`src/rtl/fp16_pkg.sv`:
```
// ---------------------------------------------------------------------------
// fp16_pkg
// Shared constants and types for the half-precision arithmetic back ends.
//   FP16_*        : binary16 field widths, bias and special encodings
//   RAW_EXP_W     : width of the raw biased exponent sum from the front end
//   state_e       : control states of the normalise/round/pack sequencer
//   fp16_pack()   : assembles {sign, exponent, fraction} into a binary16 word
// ---------------------------------------------------------------------------
package fp16_pkg;

    localparam int FP16_BIAS    = 15;
    localparam int FP16_EXP_W   = 5;
    localparam int FP16_FRAC_W  = 10;
    // Largest biased exponent field; reserved for infinity/NaN.
    localparam int FP16_EXP_MAX = 2 * FP16_BIAS + 1;
    localparam logic [14:0] FP16_INF_MAG = 15'h7C00;

    localparam int RAW_EXP_W = 7;

    typedef enum logic [1:0] {
        IDLE,
        NORM,
        ROUND,
        DONE
    } state_e;

    function automatic logic [15:0] fp16_pack(
        input logic                   sign,
        input logic [FP16_EXP_W-1:0]  exp,
        input logic [FP16_FRAC_W-1:0] frac
    );
        return {sign, exp, frac};
    endfunction

endpackage

```
`src/rtl/fp16_norm_pack_if.sv`:
```
// ---------------------------------------------------------------------------
// fp16_norm_pack_if
// Valid/ready handshake bundle between the multiplier front end, the
// normalise/pack back end and its consumer.
//   in_*   : raw product (sign, biased exponent sum, mantissa) + handshake
//   out_*  : packed binary16 result + handshake
// Modports:
//   slave  : the back end (consumes in_*, produces out_*)
//   master : the environment (produces in_*, consumes out_*)
// ---------------------------------------------------------------------------
interface fp16_norm_pack_if
    import fp16_pkg::*;
#(
    parameter int MANT_W = 22
);
    logic                 in_valid;
    logic                 in_ready;
    logic                 in_sign;
    logic [RAW_EXP_W-1:0] in_exp;
    logic [MANT_W-1:0]    in_mant;
    logic                 out_valid;
    logic                 out_ready;
    logic [15:0]          out_data;

    modport slave (
        input  in_valid, in_sign, in_exp, in_mant, out_ready,
        output in_ready, out_valid, out_data
    );

    modport master (
        output in_valid, in_sign, in_exp, in_mant, out_ready,
        input  in_ready, out_valid, out_data
    );
endinterface

```
`src/rtl/fp16_round_rne.sv`:
```
// ---------------------------------------------------------------------------
// fp16_round_rne
// Combinational round-to-nearest-even of a 10-bit fraction.
//   kept_i   : fraction bits retained after normalisation
//   guard_i  : first bit below the kept LSB
//   sticky_i : OR of every bit below the guard bit
//   frac_o   : rounded fraction
//   carry_o  : rounding overflowed the fraction (kept was all ones)
// ---------------------------------------------------------------------------
module fp16_round_rne
    import fp16_pkg::*;
(
    input  logic [FP16_FRAC_W-1:0] kept_i,
    input  logic                   guard_i,
    input  logic                   sticky_i,
    output logic [FP16_FRAC_W-1:0] frac_o,
    output logic                   carry_o
);
    logic round_up;

    // Exact ties (guard set, nothing below) round toward an even LSB.
    assign round_up = guard_i & (sticky_i | kept_i[0]);

    assign {carry_o, frac_o} = {1'b0, kept_i} + {{FP16_FRAC_W{1'b0}}, round_up};

endmodule

```
`src/rtl/fp16_norm_pack.sv`:
```
// ---------------------------------------------------------------------------
// fp16_norm_pack
// Back end of the half-precision multiplier: normalises the raw mantissa
// product one bit per cycle, rounds to nearest even, saturates overflow to
// infinity, flushes underflow to signed zero and packs a binary16 word.
//   clk   : rising-edge clock
//   rst_n : asynchronous active-low reset; abandons any job in flight
//   bus   : slave side of fp16_norm_pack_if
//           in_mant is the product scaled by 2^-20 (normal range [1,4)),
//           in_exp the two's-complement biased exponent sum.
// ---------------------------------------------------------------------------
module fp16_norm_pack
    import fp16_pkg::*;
#(
    parameter int MANT_W = 22,
    parameter int EXP_W  = 8
) (
    input  logic              clk,
    input  logic              rst_n,
    fp16_norm_pack_if.slave   bus
);
    // Normalised layout: bit MANT_W-2 is the hidden one, then the kept
    // fraction, then the guard bit, then the sticky field.
    localparam int GUARD_BIT = MANT_W - 3 - FP16_FRAC_W;

    localparam logic signed [EXP_W-1:0] EXP_INF  = EXP_W'(FP16_EXP_MAX);
    localparam logic signed [EXP_W-1:0] EXP_ZERO = '0;

    state_e                   state_q;
    logic                     sign_q;
    logic signed [EXP_W-1:0]  exp_q;
    logic [MANT_W-1:0]        mant_q;
    logic                     zero_q;
    logic                     out_valid_q;
    logic [15:0]              out_data_q;

    logic [FP16_FRAC_W-1:0]   frac_rnd;
    logic                     carry_rnd;
    logic signed [EXP_W-1:0]  exp_rnd;
    logic [15:0]              packed_d;

    fp16_round_rne u_round (
        .kept_i   (mant_q[GUARD_BIT+FP16_FRAC_W:GUARD_BIT+1]),
        .guard_i  (mant_q[GUARD_BIT]),
        .sticky_i (|mant_q[GUARD_BIT-1:0]),
        .frac_o   (frac_rnd),
        .carry_o  (carry_rnd)
    );

    // A rounding carry turns 1.111..1 into 10.000..0: fraction wraps to
    // zero (already true of frac_rnd) and the exponent steps up by one.
    assign exp_rnd = exp_q + $signed({{(EXP_W-1){1'b0}}, carry_rnd});

    // NOTE: every variable driven in always_comb gets a default before any
    // branch, so no path leaves it holding its old value and no latch is built.
    always_comb begin
        packed_d = '0;
        if (zero_q) begin
            packed_d = fp16_pack(sign_q, '0, '0);
        end else if (exp_rnd >= EXP_INF) begin
            packed_d = {sign_q, FP16_INF_MAG};
        end else if (exp_rnd <= EXP_ZERO) begin
            packed_d = fp16_pack(sign_q, '0, '0);
        end else begin
            packed_d = fp16_pack(sign_q, exp_rnd[FP16_EXP_W-1:0], frac_rnd);
        end
    end

    // NOTE: state registers use non-blocking assignments so every flop in
    // this block samples the pre-edge values, independent of statement order.
    always_ff @(posedge clk or negedge rst_n) begin
        if (!rst_n) begin
            state_q     <= IDLE;
            sign_q      <= 1'b0;
            exp_q       <= '0;
            mant_q      <= '0;
            zero_q      <= 1'b0;
            out_valid_q <= 1'b0;
            out_data_q  <= '0;
        end else begin
            case (state_q)
                IDLE: begin
                    if (bus.in_valid) begin
                        sign_q <= bus.in_sign;
                        exp_q  <= {{(EXP_W-RAW_EXP_W){bus.in_exp[RAW_EXP_W-1]}}, bus.in_exp};
                        mant_q <= bus.in_mant;
                        zero_q <= (bus.in_mant == '0);
                        // A zero product has nothing to normalise.
                        state_q <= (bus.in_mant == '0) ? ROUND : NORM;
                    end
                end

                NORM: begin
                    if (mant_q[MANT_W-1]) begin
                        // Product in [2,4): one right shift, keeping the lost
                        // bit alive in the sticky field.
                        mant_q  <= {1'b0, mant_q[MANT_W-1:2], mant_q[1] | mant_q[0]};
                        exp_q   <= exp_q + EXP_W'(1);
                        state_q <= ROUND;
                    end else if (!mant_q[MANT_W-2]) begin
                        // Terminates: mant is nonzero, so the hidden bit is
                        // reached within MANT_W-2 shifts.
                        mant_q <= mant_q << 1;
                        exp_q  <= exp_q - EXP_W'(1);
                    end else begin
                        state_q <= ROUND;
                    end
                end

                ROUND: begin
                    out_data_q  <= packed_d;
                    out_valid_q <= 1'b1;
                    state_q     <= DONE;
                end

                DONE: begin
                    if (bus.out_ready) begin
                        out_valid_q <= 1'b0;
                        state_q     <= IDLE;
                    end
                end

                default: state_q <= IDLE;
            endcase
        end
    end

    assign bus.in_ready  = (state_q == IDLE);
    assign bus.out_valid = out_valid_q;
    assign bus.out_data  = out_data_q;

endmodule

```
`src/flat_wrapper.sv`:
```
// flat-port wrapper written by rule: the top's interface ports become plain ports
module fp16_norm_pack_flat import fp16_pkg::*;
#(
    parameter int MANT_W = 22,
    parameter int EXP_W  = 8
)
  (clk, rst_n, bus_in_valid, bus_in_sign, bus_in_exp, bus_in_mant, bus_out_ready, bus_in_ready, bus_out_valid, bus_out_data);
  fp16_norm_pack_if #(.MANT_W(MANT_W)) bus_i ();
  input  logic clk;
  input  logic rst_n;
  input wire logic [$bits(bus_i.in_valid)-1:0] bus_in_valid;
  input wire logic [$bits(bus_i.in_sign)-1:0] bus_in_sign;
  input wire logic [$bits(bus_i.in_exp)-1:0] bus_in_exp;
  input wire logic [$bits(bus_i.in_mant)-1:0] bus_in_mant;
  input wire logic [$bits(bus_i.out_ready)-1:0] bus_out_ready;
  output wire logic [$bits(bus_i.in_ready)-1:0] bus_in_ready;
  output wire logic [$bits(bus_i.out_valid)-1:0] bus_out_valid;
  output wire logic [$bits(bus_i.out_data)-1:0] bus_out_data;
  assign bus_i.in_valid = bus_in_valid;
  assign bus_i.in_sign = bus_in_sign;
  assign bus_i.in_exp = bus_in_exp;
  assign bus_i.in_mant = bus_in_mant;
  assign bus_i.out_ready = bus_out_ready;
  assign bus_in_ready = bus_i.in_ready;
  assign bus_out_valid = bus_i.out_valid;
  assign bus_out_data = bus_i.out_data;
  fp16_norm_pack #(.MANT_W(MANT_W), .EXP_W(EXP_W)) u_core (.clk(clk), .rst_n(rst_n), .bus(bus_i));
endmodule
```
`config.mk`:
```
export PLATFORM = asap7
export DESIGN_NAME = fp16_norm_pack_flat
export DESIGN_NICKNAME = d
export VERILOG_FILES = /design/src/rtl/fp16_pkg.sv /design/src/rtl/fp16_norm_pack_if.sv /design/src/rtl/fp16_round_rne.sv /design/src/rtl/fp16_norm_pack.sv /design/src/flat_wrapper.sv
export SDC_FILE = /design/constraint.sdc
export NUM_CORES = 1
export LEC_CHECK = 0
export BUFFER_PORTS_ARGS = -buffer_cell BUFx2_ASAP7_75t_R
export CAP_MARGIN = 20
export CORE_MARGIN = 1
export CORE_UTILIZATION = 25
export CORNER = BC
export CTS_BUF_LIST = BUFx4_ASAP7_75t_R
export DETAILED_ROUTE_END_ITERATION = 12
export SETUP_SLACK_MARGIN = 15.0
export SLEW_MARGIN = 20
export SYNTH_ARGS = -nofsm -noshare
export SYNTH_HDL_FRONTEND = slang
export SYNTH_HIERARCHICAL = 1
export SYNTH_MINIMUM_KEEP_SIZE = 0
export SYNTH_SLANG_ARGS = --single-unit
```
`constraint.sdc`:
```
# times in ps, capacitances in fF
create_clock -name clk -period 340 [get_ports clk]
set_input_delay 34 -clock clk [delete_from_list [all_inputs] [get_ports clk]]
set_output_delay 34 -clock clk [all_outputs]
set_load 1 [all_outputs]
```
`asap7_excerpts/config.mk`:
```
# From asap7/config.mk (excerpt)
# The design's config.mk overrides what is set with ?=.
export DONT_USE_CELLS          = *x1p*_ASAP7* *xp*_ASAP7*
export DONT_USE_CELLS          += SDF* ICG*
export IO_PLACER_H             ?= M4
export IO_PLACER_V             ?= M5
export MIN_ROUTING_LAYER       ?= M2
export MIN_CLK_ROUTING_LAYER   ?= M4
export MAX_ROUTING_LAYER       ?= M7
```
`asap7_excerpts/tech.lef`:
```
# From asap7/lef/asap7_tech_1x_201209.lef (excerpt)
LAYER M1
  TYPE ROUTING ;
  DIRECTION VERTICAL ;
  PITCH 0.036 ;
  WIDTH 0.018 ;
END M1
LAYER M2
  TYPE ROUTING ;
  DIRECTION HORIZONTAL ;
  WIDTH 0.018 ;
  PITCH 0.045 0.036 ;
END M2
LAYER M3
  TYPE ROUTING ;
  DIRECTION VERTICAL ;
  PITCH 0.036 ;
  WIDTH 0.018 ;
END M3
LAYER M4
  TYPE ROUTING ;
  DIRECTION HORIZONTAL ;
  PITCH 0.048 ;
  WIDTH 0.024 ;
END M4
LAYER M5
  TYPE ROUTING ;
  DIRECTION VERTICAL ;
  PITCH 0.048 ;
  WIDTH 0.024 ;
END M5
LAYER M6
  TYPE ROUTING ;
  DIRECTION HORIZONTAL ;
  PITCH 0.064 ;
  WIDTH 0.032 ;
END M6
LAYER M7
  TYPE ROUTING ;
  DIRECTION VERTICAL ;
  PITCH 0.064 ;
  WIDTH 0.032 ;
  TYPE ROUTING ;
  DIRECTION VERTICAL ;
END M7
# From asap7/lef/asap7sc7p5t_28_R_1x_220121a.lef (excerpt)
SITE asap7sc7p5t
  CLASS CORE ;
  SIZE 0.054 BY 0.270 ;
END asap7sc7p5t
```
`asap7_excerpts/setRC.tcl`:
```
# From asap7/setRC.tcl (excerpt)
# Resistance in kohm and capacitance in fF, per um of wire. Final timing uses extracted values instead.
set_layer_rc -layer M2 -resistance 4.62311E-02 -capacitance 1.84542E-01
set_layer_rc -layer M3 -resistance 3.63251E-02 -capacitance 1.53955E-01
set_layer_rc -layer M4 -resistance 2.03083E-02 -capacitance 1.89434E-01
set_layer_rc -layer M5 -resistance 1.93005E-02 -capacitance 1.71593E-01
set_layer_rc -layer M6 -resistance 1.18619E-02 -capacitance 1.76146E-01
set_layer_rc -layer M7 -resistance 1.25311E-02 -capacitance 1.47030E-01
set_wire_rc -signal -resistance 3.23151E-02 -capacitance 1.73323E-01
set_wire_rc -clock -resistance 5.13971E-02 -capacitance 1.44549E-01
```
`asap7_excerpts/cells.lib`:
```
/* Parts of the Liberty data used for synthesis and timing (excerpt, values as in the source). It
   holds, for a selection of cell families, the type with the most instances after synthesis of the
   first run. It also covers part of the worst setup path after synthesis of the first run. Some of
   that path's arcs have their delay table, with only the index points near the path's slews and
   loads. Where several tables fit an arc's edges, the slowest sets its delay; tables that set no
   delay on this path are left out. The other tables are samples, cut to their first index points.
   All files have the units and conditions of the first. Other cells, attributes and tables are
   omitted. */
/* asap7/lib/NLDM/asap7sc7p5t_AO_RVT_FF_nldm_211120.lib.gz */
library (asap7sc7p5t_AO_RVT_FF_nldm_211120) {
  delay_model : table_lookup;
  capacitive_load_unit (1,ff);
  leakage_power_unit : "1pW";
  time_unit : "1ps";
  voltage_unit : "1V";
  nom_temperature : 0;
  nom_voltage : 0.77;
  operating_conditions (PVT_0P77V_0C) {
    process : 1;
    temperature : 0;
    voltage : 0.77;
  }
  cell (AO21x1_ASAP7_75t_R) {
    area : 0.08748;
    leakage_power () {
      value : 82.0151;
    }
    pin (Y) {
      direction : output;
      function : "(A1 * A2) + (B)";
    }
    pin (A1) {
      direction : input;
      capacitance : 0.620008;
      rise_capacitance : 0.620008;
      fall_capacitance : 0.611597;
    }
    pin (A2) {
      direction : input;
      capacitance : 0.634173;
      rise_capacitance : 0.634173;
      fall_capacitance : 0.634001;
    }
    pin (B) {
      direction : input;
      capacitance : 0.634463;
      rise_capacitance : 0.626818;
      fall_capacitance : 0.634463;
    }
  }
}
/* asap7/lib/NLDM/asap7sc7p5t_INVBUF_RVT_FF_nldm_220122.lib.gz */
library (asap7sc7p5t_INVBUF_RVT_FF_nldm_211120) {
  lu_table_template (delay_template_7x7_x1) {
    variable_1 : input_net_transition;
    variable_2 : total_output_net_capacitance;
  }
  cell (BUFx6f_ASAP7_75t_R) {
    area : 0.1458;
    pin (Y) {
      direction : output;
      function : "A";
      timing () {
        related_pin : "A";
        timing_sense : positive_unate;
        timing_type : combinational;
        cell_rise (delay_template_7x7_x1) {
          index_1 ("10, 20");
          index_2 ("2.88, 5.76, 11.52");
          values ( \
            "12.7552, 14.4453, 17.3573", \
            "15.2904, 17.0001, 19.9247" \
          );
        }
      }
    }
    pin (A) {
      direction : input;
      capacitance : 1.33316;
      rise_capacitance : 1.33316;
      fall_capacitance : 1.32962;
    }
  }
  cell (INVx1_ASAP7_75t_R) {
    area : 0.04374;
    leakage_power () {
      value : 32.6162;
    }
    pin (Y) {
      direction : output;
      function : "!A";
      timing () {
        related_pin : "A";
        timing_sense : negative_unate;
        timing_type : combinational;
        cell_rise (delay_template_7x7_x1) {
          index_1 ("20, 40");
          index_2 ("2.88, 5.76, 11.52");
          values ( \
            "16.0743, 23.6779, 38.7117", \
            "21.4407, 30.6086, 45.8807" \
          );
        }
      }
    }
    pin (A) {
      direction : input;
      capacitance : 0.683716;
      rise_capacitance : 0.683678;
      fall_capacitance : 0.683716;
    }
  }
}
/* asap7/lib/NLDM/asap7sc7p5t_SIMPLE_RVT_FF_nldm_211120.lib.gz */
library (asap7sc7p5t_SIMPLE_RVT_FF_nldm_250407) {
  lu_table_template (delay_template_7x7) {
    variable_1 : input_net_transition;
    variable_2 : total_output_net_capacitance;
  }
  power_lut_template (power_template_7x7) {
    variable_1 : input_transition_time;
    variable_2 : total_output_net_capacitance;
  }
  cell (AND3x1_ASAP7_75t_R) {
    area : 0.08748;
    cell_leakage_power : 64.4823;
    leakage_power () {
      value : 64.4823;
    }
    pin (Y) {
      direction : output;
      function : "(A * B * C)";
      internal_power () {
        related_pin : "C";
        rise_power (power_template_7x7) {
          index_1 ("5, 10");
          index_2 ("0.72, 1.44, 2.88");
          values ( \
            "0.362125, 0.371959, 0.383826", \
            "0.351447, 0.361175, 0.373079" \
          );
        }
      }
    }
    pin (A) {
      direction : input;
      capacitance : 0.653322;
      rise_capacitance : 0.652422;
      fall_capacitance : 0.653322;
    }
    pin (B) {
      direction : input;
      capacitance : 0.612447;
      rise_capacitance : 0.612447;
      fall_capacitance : 0.601276;
    }
    pin (C) {
      direction : input;
      capacitance : 0.645417;
      rise_capacitance : 0.645417;
      fall_capacitance : 0.633478;
    }
  }
  cell (AND5x2_ASAP7_75t_R) {
    area : 0.2916;
    pin (Y) {
      direction : output;
      function : "(A * B * C * D * E)";
      timing () {
        related_pin : "E";
        timing_sense : positive_unate;
        timing_type : combinational;
        cell_rise (delay_template_7x7) {
          index_1 ("20, 40");
          index_2 ("5.76, 11.52, 23.04");
          values ( \
            "37.9501, 47.04, 63.2101", \
            "39.7124, 48.8193, 65.0136" \
          );
        }
      }
    }
    pin (A) {
      direction : input;
      capacitance : 1.08663;
      rise_capacitance : 1.08328;
      fall_capacitance : 1.08663;
    }
    pin (B) {
      direction : input;
      capacitance : 1.0386;
      rise_capacitance : 1.0386;
      fall_capacitance : 1.00759;
    }
    pin (C) {
      direction : input;
      capacitance : 1.07039;
      rise_capacitance : 1.07039;
      fall_capacitance : 1.03911;
    }
    pin (D) {
      direction : input;
      capacitance : 1.03709;
      rise_capacitance : 1.03709;
      fall_capacitance : 1.00225;
    }
    pin (E) {
      direction : input;
      capacitance : 1.02537;
      rise_capacitance : 1.02537;
      fall_capacitance : 0.990492;
    }
  }
  cell (XNOR2x1_ASAP7_75t_R) {
    area : 0.17496;
    pin (Y) {
      direction : output;
      function : "(A * B) + (!A * !B)";
      timing () {
        related_pin : "B";
        timing_sense : positive_unate;
        timing_type : combinational;
        when : "A";
        cell_rise (delay_template_7x7) {
          index_1 ("10, 20");
          index_2 ("0.72, 1.44");
          values ( \
            "15.2475, 16.6891", \
            "16.9695, 18.4264" \
          );
        }
      }
    }
    pin (A) {
      direction : input;
      capacitance : 1.68122;
      rise_capacitance : 1.63658;
      fall_capacitance : 1.68122;
    }
    pin (B) {
      direction : input;
      capacitance : 1.69924;
      rise_capacitance : 1.68495;
      fall_capacitance : 1.69924;
    }
  }
}
/* asap7/lib/NLDM/asap7sc7p5t_SEQ_RVT_FF_nldm_220123.lib */
library (asap7sc7p5t_SEQ_RVT_FF_nldm_220123) {
  lu_table_template (delay_template_7x7) {
    variable_1 : input_net_transition;
    variable_2 : total_output_net_capacitance;
  }
  power_lut_template (passive_power_template_7x1) {
    variable_1 : input_transition_time;
  }
  cell (DFFASRHQNx1_ASAP7_75t_R) {
    area : 0.37908;
    leakage_power () {
      value : 190.671;
    }
    pin (QN) {
      direction : output;
      function : "IQN";
      timing () {
        related_pin : "CLK";
        timing_sense : non_unate;
        timing_type : rising_edge;
        cell_fall (delay_template_7x7) {
          index_1 ("5, 10, 20");
          index_2 ("1.44, 2.88");
          values ( \
            "40.4407, 46.7566", \
            "41.9779, 48.2945", \
            "44.7739, 51.0991" \
          );
        }
      }
    }
    pin (CLK) {
      direction : input;
      capacitance : 0.503152;
      rise_capacitance : 0.503152;
      fall_capacitance : 0.502958;
      internal_power () {
        when : "(!D * !RESETN * !SETN * !QN)";
        rise_power (passive_power_template_7x1) {
          index_1 ("5, 10, 20");
          values ( \
            "0.3345, 0.32966, 0.324972" \
          );
        }
      }
    }
    pin (D) {
      direction : input;
      capacitance : 0.623429;
      rise_capacitance : 0.623429;
      fall_capacitance : 0.620511;
    }
    pin (RESETN) {
      direction : input;
      capacitance : 0.802909;
      rise_capacitance : 0.802909;
      fall_capacitance : 0.800303;
    }
    pin (SETN) {
      direction : input;
      capacitance : 1.16446;
      rise_capacitance : 1.16211;
      fall_capacitance : 1.16446;
    }
    ff (IQN,IQNN) {
      clear : "!SETN";
      clocked_on : "CLK";
      next_state : "!D";
      preset : "!RESETN";
    }
  }
}
```
**Yosys cells after proc, flatten, opt, wreduce, memory -nomap -nowiden**

Cells that the tools add are included.

- Reduce and logical (&&, ||, !) cells: 10
- Order comparisons: 2
- Multiplexer cells: 19
- Equality and inequality tests: 7
- Add/sub/neg operators: 4
- Bitwise gates (word level): 3

Operators with widths:

| kind | count |
|---|---|
| 2-to-1 mux 15 bit | 3 |
| 2-to-1 mux 22 bit | 2 |
| case mux 22 bit (2 select lines) | 1 |
| 2-to-1 mux 8 bit | 3 |
| zero test 22 bit | 1 |
| 2-to-1 mux 21 bit | 1 |
| case mux 8 bit (2 select lines) | 1 |
| adder 10 x 1 -> 11 bit | 1 |
| 2-to-1 mux 2 bit | 5 |
| OR reduction 9 bit | 1 |
| adder 8 x 2 -> 8 bit | 1 |
| adder 8 x 2 -> 8 bit, second input constant | 1 |
| greater-or-equal comparator 8 x 6 -> 1 bit, second input constant | 1 |
| <= comparator 8 x 1 -> 1 bit, second input constant | 1 |
| case mux 2 bit (4 select lines) | 1 |
| subtractor 8 x 2 -> 8 bit, second input constant | 1 |
| AND reduction 2 bit | 3 |
| AND reduction 3 bit | 2 |
| == test 2 bit, second input constant | 2 |
| != test 2 bit, second input constant | 2 |
| nonzero test 2 bit | 2 |
| != test 3 x 1 -> 1 bit, second input constant | 1 |
| != test 3 x 2 -> 1 bit, second input constant | 1 |
| == test 2 x 1 -> 1 bit, second input constant | 1 |
| 5 further kinds | 6 |

- Register bits: 51
- Word-level logic and storage cells: 53
- Output and inout bits: 18

**Logic depth before layout (Yosys ltp)**

Gate-level depths: netlist of the first run.

- Word-level depth: 9
- Depth in mapped cells: 10

**Modules after synthesis**

Netlist of the first run, hierarchy kept.

Modules (own cells, without submodules):

| module | instances | cells an instance | area each (µm²) | sequential area each (µm²) |
|---|---|---|---|---|
| fp16_norm_pack | 1 | 360 | 48.085 | 19.333 |
| fp16_round_rne | 1 | 24 | 3.164 | 0.000 |

**Least setup slack after synthesis of the first run**

No wires, ideal clock.

- Kind: register -> register
- Start: register u_core.mant_q[9]
- End: register u_core.out_data_q[10] (netlist: u_core/bus.out_data[10])
- Path slack: 56.4 ps
- Buffers on the path: 1
- Setup time: 14.9 ps
- Data required time: 325.1 ps
- Stages on the path, launching flop included: 10
- Data arrival time: 268.7 ps
- Cells stage by stage: DFFASRHQNx1 INVx1 AND5x2 AND5x2 AND3x2 AND5x2 XNOR2x1 AND3x2 BUFx6f AO221x1

- Word-level cells in the longest chain between the ends: 7
- Elaborated cells on any way between the ends: 8

Ends and longest elaborated chain:

| item | RTL line | source |
|---|---|---|
| from (decl) | fp16_norm_pack.sv:32 | `logic [MANT_W-1:0] mant_q;` |
| from (signal assigned) | fp16_norm_pack.sv:86 | `mant_q <= bus.in_mant;` |
| from (signal assigned) | fp16_norm_pack.sv:97 | `mant_q <= {1'b0, mant_q[MANT_W-1:2], mant_q[1] \| mant_q[0]};` |
| from (signal assigned) | fp16_norm_pack.sv:103 | `mant_q <= mant_q << 1;` |
| AND 1 bit * | fp16_round_rne.sv:22 | `assign round_up = guard_i & (sticky_i \| kept_i[0]);` |
| adder 10 x 1 -> 11 bit * | fp16_round_rne.sv:24 | `assign {carry_o, frac_o} = {1'b0, kept_i} + {{FP16_FRAC_W{1'b0}}, round_up};` |
| named net u_core.carry_rnd | fp16_norm_pack.sv:38 | `logic carry_rnd;` |
| adder 8 x 2 -> 8 bit * | fp16_norm_pack.sv:52 | `assign exp_rnd = exp_q + $signed({{(EXP_W-1){1'b0}}, carry_rnd});` |
| <= comparator 8 x 1 -> 1 bit | fp16_norm_pack.sv:62 | `end else if (exp_rnd <= EXP_ZERO) begin` |
| 2-to-1 mux 15 bit | fp16_norm_pack.sv:62 |  |
| 2-to-1 mux 15 bit * | fp16_norm_pack.sv:60 | `end else if (exp_rnd >= EXP_INF) begin` |
| 2-to-1 mux 15 bit * | fp16_norm_pack.sv:58 | `if (zero_q) begin` |
| to (signal assigned) | fp16_norm_pack.sv:111 | `out_data_q <= packed_d;` |
| to (decl) | fp16_norm_pack.sv:35 | `logic [15:0] out_data_q;` |

The timed path passes the listed nets; every way through them passes the cells marked *.
A chain may end at the register's enable or synchronous reset.

**Final worst setup path of the first run**

- Start: register u_core.mant_q[9]
- End: register u_core.out_data_q[12] (netlist: u_core/bus.out_data[12])

Same word-level chain as after synthesis.

**Cells and area after synthesis of the first run, for the excerpt's cell types**

Instances and area:

| cell type | count | area of all instances (µm²) |
|---|---|---|
| INVx1 | 52 | 2.274 |
| DFFASRHQNx1 | 51 | 19.333 |
| AND3x1 | 35 | 3.062 |
| AO21x1 | 35 | 3.062 |
| BUFx6f | 5 | 0.729 |
| AND5x2 | 3 | 0.875 |
| XNOR2x1 | 1 | 0.175 |
| types not in the excerpt (33) | 202 | 21.739 |
| total | 384 | 51.249 |

**Slew, load and delay along the worst setup path after synthesis of the first run**

No wires, ideal clock.

- Kind: register -> register
- Clock arrival at the launching flip-flop: 0.0 ps

Arcs:

| cell type | pins | edge in and out | input transition (ps) | output load (fF) | arc delay (ps) | arrival at the output (ps) |
|---|---|---|---|---|---|---|
| DFFASRHQNx1 | CLK -> QN | rise -> fall | 0.0 | 1.77 | 40.4 | 40.4 |
| INVx1 | A -> Y | fall -> rise | 20.9 | 5.33 | 22.8 | 63.2 |
| AND5x2 | B -> Y | rise -> rise | 34.9 | 5.07 | 37.0 | 100.2 |
| AND5x2 | E -> Y | rise -> rise | 23.1 | 2.34 | 32.8 | 133.1 |
| AND3x2 | C -> Y | rise -> rise | 15.3 | 4.56 | 28.0 | 161.0 |
| AND5x2 | C -> Y | rise -> rise | 19.9 | 2.29 | 31.7 | 192.7 |
| XNOR2x1 | B -> Y | rise -> rise | 15.1 | 1.08 | 16.9 | 209.6 |
| AND3x2 | B -> Y | rise -> rise | 15.5 | 3.21 | 26.0 | 235.6 |
| BUFx6f | A -> Y | rise -> rise | 15.7 | 5.10 | 15.5 | 251.1 |
| AO221x1 | B1 -> Y | rise -> rise | 8.7 | 0.62 | 17.6 | 268.7 |

- Data arrival time: 268.7 ps
- Data required time: 325.1 ps
- Path slack: 56.4 ps

==> results of run 1 <==
## state kept, by name, indices dropped and copies added (netlist names)
name	count
u_core/bus.out_data	16
u_core/bus.out_valid	1
u_core/exp_q	8
u_core/mant_q	22
u_core/sign_q	1
u_core/state_q	2
u_core/zero_q	1
## worst max-delay path, stage by stage (launching register included)
cell and delay (ps):
DFFASRHQNx1 47, INVx1 25, AND5x2 40, AND5x2 34, AND3x2 29, INVx1 18, AND4x1 18, OR4x1 46
NOR3x1 20, AO221x1 20
## cell type report
class / count / area (sq um) / share of cell area (%)
sequential: 51 / 19.3 / 32.6
inverter: 54 / 2.41 / 4.06
timing repair buffer: 59 / 4.36 / 7.35
multi-input combinational: 250 / 27.0 / 45.5
clock buffer: 5 / 0.510 / 0.860
tap: 104 / 3.03 / 5.11
tie: 51 / 2.23 / 3.76
clock inverter: 3 / 0.481 / 0.811
## synthesized netlist by cell type, types with 2 or more instances
library cell,number
INVx1,52
DFFASRHQNx1,51
AND3x1,35
AO21x1,35
OR3x1,27
NOR2x1,23
OA211x2,22
BUFx2,19
NAND2x1,13
AO32x1,12
XOR2x2,9
OA21x2,7
AND2x2,6
AOI21x1,6
AND4x1,5
AO221x1,5
BUFx6f,5
OAI21x1,5
OR4x1,5
AO22x1,4
XNOR2x2,4
AND5x2,3
AOI22x1,3
BUFx3,3
OR5x1,3
AND3x2,2
AND4x2,2
FAx1,2
NAND3x1,2
NOR3x1,2
OAI22x1,2
OR2x2,2
## timing repair
| action | CTS | global route |
|---|---|---|
| hold endpoints to repair | 3 | 1 |
| hold buffers | 3 | 1 |
| gates resized for setup | 0 | 0 |
| setup endpoints to repair | 0 | 0 |
## routing by layer
metal / vias to the layer above / share of wire (%) / routed length, um
M1: 1463 / - / -
M4: 40 / 8.5 / 100
M2: 2169 / 40 / 475
M5: 0 / 3.5 / 41
M7: - / 0 / 0
M3: 248 / 48 / 561
M6: 0 / 0 / 0
## power groups by stage
stage | combinational [W] | clock (W) | sequential [W]
5_1_grt | 0.000875 | 0.000134 | 0.000498
4_1_cts | 0.000833 | 0.000128 | 0.000490
3_5_place_dp | 0.000829 | 0 | 0.000498
2_1_floorplan | 0.000799 | 0 | 0.000442
6_report | 0.000833 | 0.000125 | 0.000490
3_3_place_gp | 0.000823 | 0 | 0.000495
## logic make-up (layout without fill, tap and decap cells)
group | after synthesis | count (layout)
xor+xnor | 15 | 15
buf+inv | 82 | 121
simple gates | 131 | 131
other cells | 1 | 51
compound gates | 102 | 102
fa+ha+maj | 2 | 2
flops | 51 | 51
## stage by stage
| stage | power, W | std cells |
|---|---|---|
| after floorplan | 0.00124 | 434 |
| after detailed placement | 0.00133 | 565 |
| after CTS | 0.00145 | 576 |
| final | 0.00145 | 577 |
| after global placement | 0.00132 | 565 |
| after global routing | 0.00151 | 577 |
## path summary, 6_finish.rpt
kind	endpoint	slack (ps)	cells past startpoint
setup / recovery	u_core/bus.out_data[12]	30	9
hold / removal	u_core/state_q[1]	8	3
setup reg to reg	u_core/bus.out_data[12]	30	9
hold reg to reg	u_core/bus.out_valid	38	1
max in group asynchronous	u_core/exp_q[3]	282	1
min in group asynchronous	u_core/bus.out_data[3]	18	1
## cell usage in the layout (no fill, tap or decap), types with 7 or more instances in the layout
cell / synthesis / routed
OR3x1: 27 / 27
OA211x2: 22 / 22
OA21x2: 7 / 7
BUFx2: 19 / 55
AND3x1: 35 / 35
AO21x1: 35 / 35
INVx1: 52 / 52
NOR2x1: 23 / 23
AO32x1: 12 / 12
DFFASRHQNx1: 51 / 51
XOR2x2: 9 / 9
TIEHIx1: 1 / 51
NAND2x1: 13 / 13
==> flow_summary.toml, run 1 <==
[logic_synthesis]
synth-async-reset-ratio_pct = 100
syn_area_per_cell_sq_um = 0.133
synth.top_cell.area_share_pct = 37.7
synth_compound_area_share_pct = 21.9
synthAdderAreaFrac_pct = 0.797
synth_seq_cells = 51
ys_seq_area_share_pct = 37.7
ys_warn_count = 34
synth_cells = 384
synthSimpleGateAreaFrac_pct = 25.1
synth_comb_area_leader = "simple AND/OR/NAND/NOR gates"
synth_xor_area_share_pct = 4.75
synth_cell_types = 40
yosys-top-cells-area = "DFFASRHQNx1 (38%), AND3x1 (6.0%), AO21x1 (6.0%)"
synthFlopType = "DFFASRHQNx1"
post-synth-top-area-cell = "DFFASRHQNx1"
synth_area_sq_um = 51.2

[power]
clock_power_share_pct = 8.6
power.share.sequential_pct = 33.8
power_switching_w = 0.000649
leakagePower_nw = 28.7
ir_drop_v = 0.00552
pwr-share-comb_pct = 57.5
internal_power_w = 0.000799
sw_frac_of_total_pct = 44.8
p_per_area_nw_per_um2 = 24400

[global_route]
overflow = 0
grt_usage_pct = 5.48
grtUsagem4_pct = 1.75
grt_busiest_layer = "M2"
grt_pass1_vias = 3706
m3_usage_pct = 10.6
use_m2_pct = 12.8
grt_max_degree = 52
grt_pass1_wl_um = 1890

[cts]
cts_sinks = 51
cts.clk_slew.worst_paths_ps = 23
cts_htree_levels = 2
cts.path.max_buffers = 2
postCtsSetupRepairBufs = 0
numCtsBuffers = 5
root_buffer = "BUFx4"
clk_latency_ps = 46
cts_tree = "built"

[setup_path]
reg2reg_from = "u_core/mant_q[9]"
arrival_ps = 343
path_max_fanout = 11
start_kind = "flop"
crit_required_ps = 373
startpoint = "u_core/mant_q[9]"
critPathKind = "reg2reg"
end_kind = "flop"

[placed_design]
dp_slack_ps = 35.1
io_buffers = 51
place_hpwl_um = 857
place_area_sq_um = 58.0
gp_congestion = 0.557

[route]
drt_wl_total_um = 1180
routedWlPerCell_um = 2.04
drtIter0Drc = 115
vias_per_cell = 6.79
drc = 0
ant_nets = 0
via_count = 3920
drt_pass1_iterations = 4

[timing]
slew_violations = 0
finalSetupViolCount = 0
fin_setup_tns_ps = 0
max_slew_margin_pct = 43.6
hold_violations = 0
fin_worst_skew_ps = 3.21
max_freq_mhz = 3230
rsz0062_at_grt = "false"
post-route-min-period_ps = 310
worst_slack_ps = 30.2
worst_pin_slew_ps = 181
hold-worst-slack_ps = 7.97
post-route-period-util_pct = 91.1

[layout]
area_growth_pct = 15.8
diodes = 0
n_fill_cell = 953
drive_gt1_share_pct = 27.1
fin_util_pct = 29.6
stdcell_area_sq_um = 59.3
num-nets-final = 508

[flow_run]
cap_violations = 0

[run_status]
status = "finished, final reports clean"

[floorplan]
die_h_um = 16.3
die_w_um = 16.3
initial_core_util_pct = 25.6
dieArea_sq_um = 266
num_io_pins = 52
rows = 52
core_area_sq_um = 200

[hold_path]
hold_path.class = "in2reg"
min-delay-start = "bus_in_valid"
No activity file was read; power rests on OpenSTA's default activity.
==> run 2, diff against run 1 <==
CORE_ASPECT_RATIO = 0.7   (was default)
GPL_TIMING_DRIVEN = 1   (was default)
SKIP_LAST_GASP = 1   (was default)
==> run 2 against run 1 <==
Net effect:
- utilization decreased by 0.74 points
- fmax fell by 0.27%
- final cell count down 2.9%
- critical path depth is the same
- via count rose by 1.7%
- routed wire length grew 3.8%
- clock skew about the same
- clock power hardly changed
- count of clock-buffer cells in the layout unchanged
- hold slack got worse by 4.4 ps
- die area grew 0.34%
==> flow_summary.toml, run 2 (synthesis gave the netlist of run 1 again) <==
[timing]
slew_violations = 0
post-route-period-util_pct = 91.4
worst_pin_slew_ps = 188
worst_slack_ps = 29.4
hold-worst-slack_ps = 3.55
fin_worst_skew_ps = 3.19
hold_violations = 0
rsz0062_at_grt = "false"
max_freq_mhz = 3220
finalSetupViolCount = 0
post-route-min-period_ps = 311
max_slew_margin_pct = 41.2
fin_setup_tns_ps = 0

[layout]
n_fill_cell = 934
diodes = 0
num-nets-final = 507
final_cells = 560
final_cell_mix = "BUFx2 (54), INVx1 (52), DFFASRHQNx1 (51), TIEHIx1 (51)"
regMostFlops = "u_core/mant_q"
layout_commonest_cell = "BUFx2"
area_growth_pct = 14.3
fin_util_pct = 28.9
drive_gt1_share_pct = 26.9
largest_reg_flops = 22

[placed_design]
gp_congestion = 0.558
dp.cells = 549
io_buffers = 51
dp_slack_ps = 35.1
place_hpwl_um = 892

[route]
via_count = 3985
routedWlPerCell_um = 2.18
drt_pass1_iterations = 4
wl_m2_um = 555
drc = 0
drtIter0Drc = 167
wl_m4_um = 117
vias_per_cell = 7.12
wl_m3_um = 520
drt_wl_total_um = 1220
ant_nets = 0

[global_route]
grt_usage_pct = 5.56
grt_pass1_wl_um = 1900
grt_pass1_vias = 3535
grt_max_degree = 52
overflow = 0

[power]
leakagePower_nw = 28.6
p_per_area_nw_per_um2 = 24800
ir_drop_v = 0.00549

[hold_path]
holdPathEnd = "u_core/exp_q[2]"
hold_depth = 3
hold_path.class = "in2reg"
min-delay-start = "bus_in_exp[2]"

[cts]
cts.clk_slew.worst_paths_ps = 23
cts_tree = "built"
cts_sinks = 51
clk_latency_ps = 46
cts_htree_levels = 2
root_buffer = "BUFx4"
cts-resized-gates = 0
postCtsSetupRepairBufs = 0
numCtsBuffers = 5
cts.path.max_buffers = 2

[floorplan]
die_h_um = 14.0
num_io_pins = 52
rows = 44
core_area_sq_um = 203
dieArea_sq_um = 267
die_w_um = 19.1
initial_core_util_pct = 25.3

[setup_path]
path_max_fanout = 11
r2r_end = "u_core/bus.out_data[13]"
arrival_ps = 343
crit_required_ps = 373
start_kind = "flop"
end_kind = "flop"
r2r_slack_ps = 29
reg2reg_from = "u_core/mant_q[9]"
worstRegToRegCells = 9
critPathKind = "reg2reg"

[flow_run]
cap_violations = 0

[run_status]
status = "finished, final reports clean"
==> run 2: cell count changes in the layout (fill, tap and decap cells not counted), sizes merged <==
| cell | before | now |
|---|---|---|
| INV | 56 | 57 |
| CKINVDC | 1 | 0 |
| BUF | 64 | 63 |
==> run 2: area by class of cell <==
cell class,count,area (sq um),share of cell area (%)
Inverter,54,2.41,4.11
Tap cell,88,2.57,4.38
Timing Repair Buffer,58,4.29,7.32
Multi-Input combinational cell,250,27.0,46.0
Tie cell,51,2.23,3.81
Sequential cell,51,19.3,33.0
Clock buffer,5,0.510,0.871
Clock inverter,3,0.277,0.473
==> run 2: repair_timing <==
item,CTS,global route
hold endpoints to repair,3,0
hold buffers,3,0
endpoints found under the setup margin,0,0
==> run 2: routing by layer <==
metal	share of wire [%]	GRT usage, %
M2	45	15.0
M5	2.4	1.13
M3	43	9.29
M6	0	0
M7	0	0
M4	9.6	1.90
==> run 2: worst max-delay path by stage <==
stage,start,endpoint,slack (ps),depth (start not counted)
final,u_core/mant_q[9],u_core/bus.out_data[13],29,9
after floorplan,u_core/mant_q[9],u_core/bus.out_data[10],56,9
after detailed placement,u_core/mant_q[9],u_core/bus.out_data[13],35,9
after CTS,u_core/mant_q[9],u_core/bus.out_data[13],32,9
after global placement,u_core/mant_q[9],u_core/bus.out_data[13],39,9
after global routing,u_core/mant_q[9],u_core/bus.out_data[12],20,9
==> run 2: critical path: stages, from the launching register on <==
cell	delay, ps
DFFASRHQNx1	48
INVx1	25
AND5x2	39
AND5x2	33
AND3x2	29
INVx1	17
AND4x1	18
OR4x1	46
NOR3x1	20
AO221x1	20
==> run 2: through the flow <==
stage / total power, W / instance area, sq um
5_1_grt: 0.00151 / 58.6
2_1_floorplan: 0.00124 / 53.4
6_report: 0.00145 / 58.6
4_1_cts: 0.00146 / 58.6
3_3_place_gp: 0.00132 / 57.6
3_5_place_dp: 0.00133 / 57.6
==> run 2: power by group <==
part | switching (W) | internal, W
clock network | 0.0000843 | 0.0000421
registers | 0.000125 | 0.000367
logic | 0.000447 | 0.000390
total | 0.000656 | 0.000799
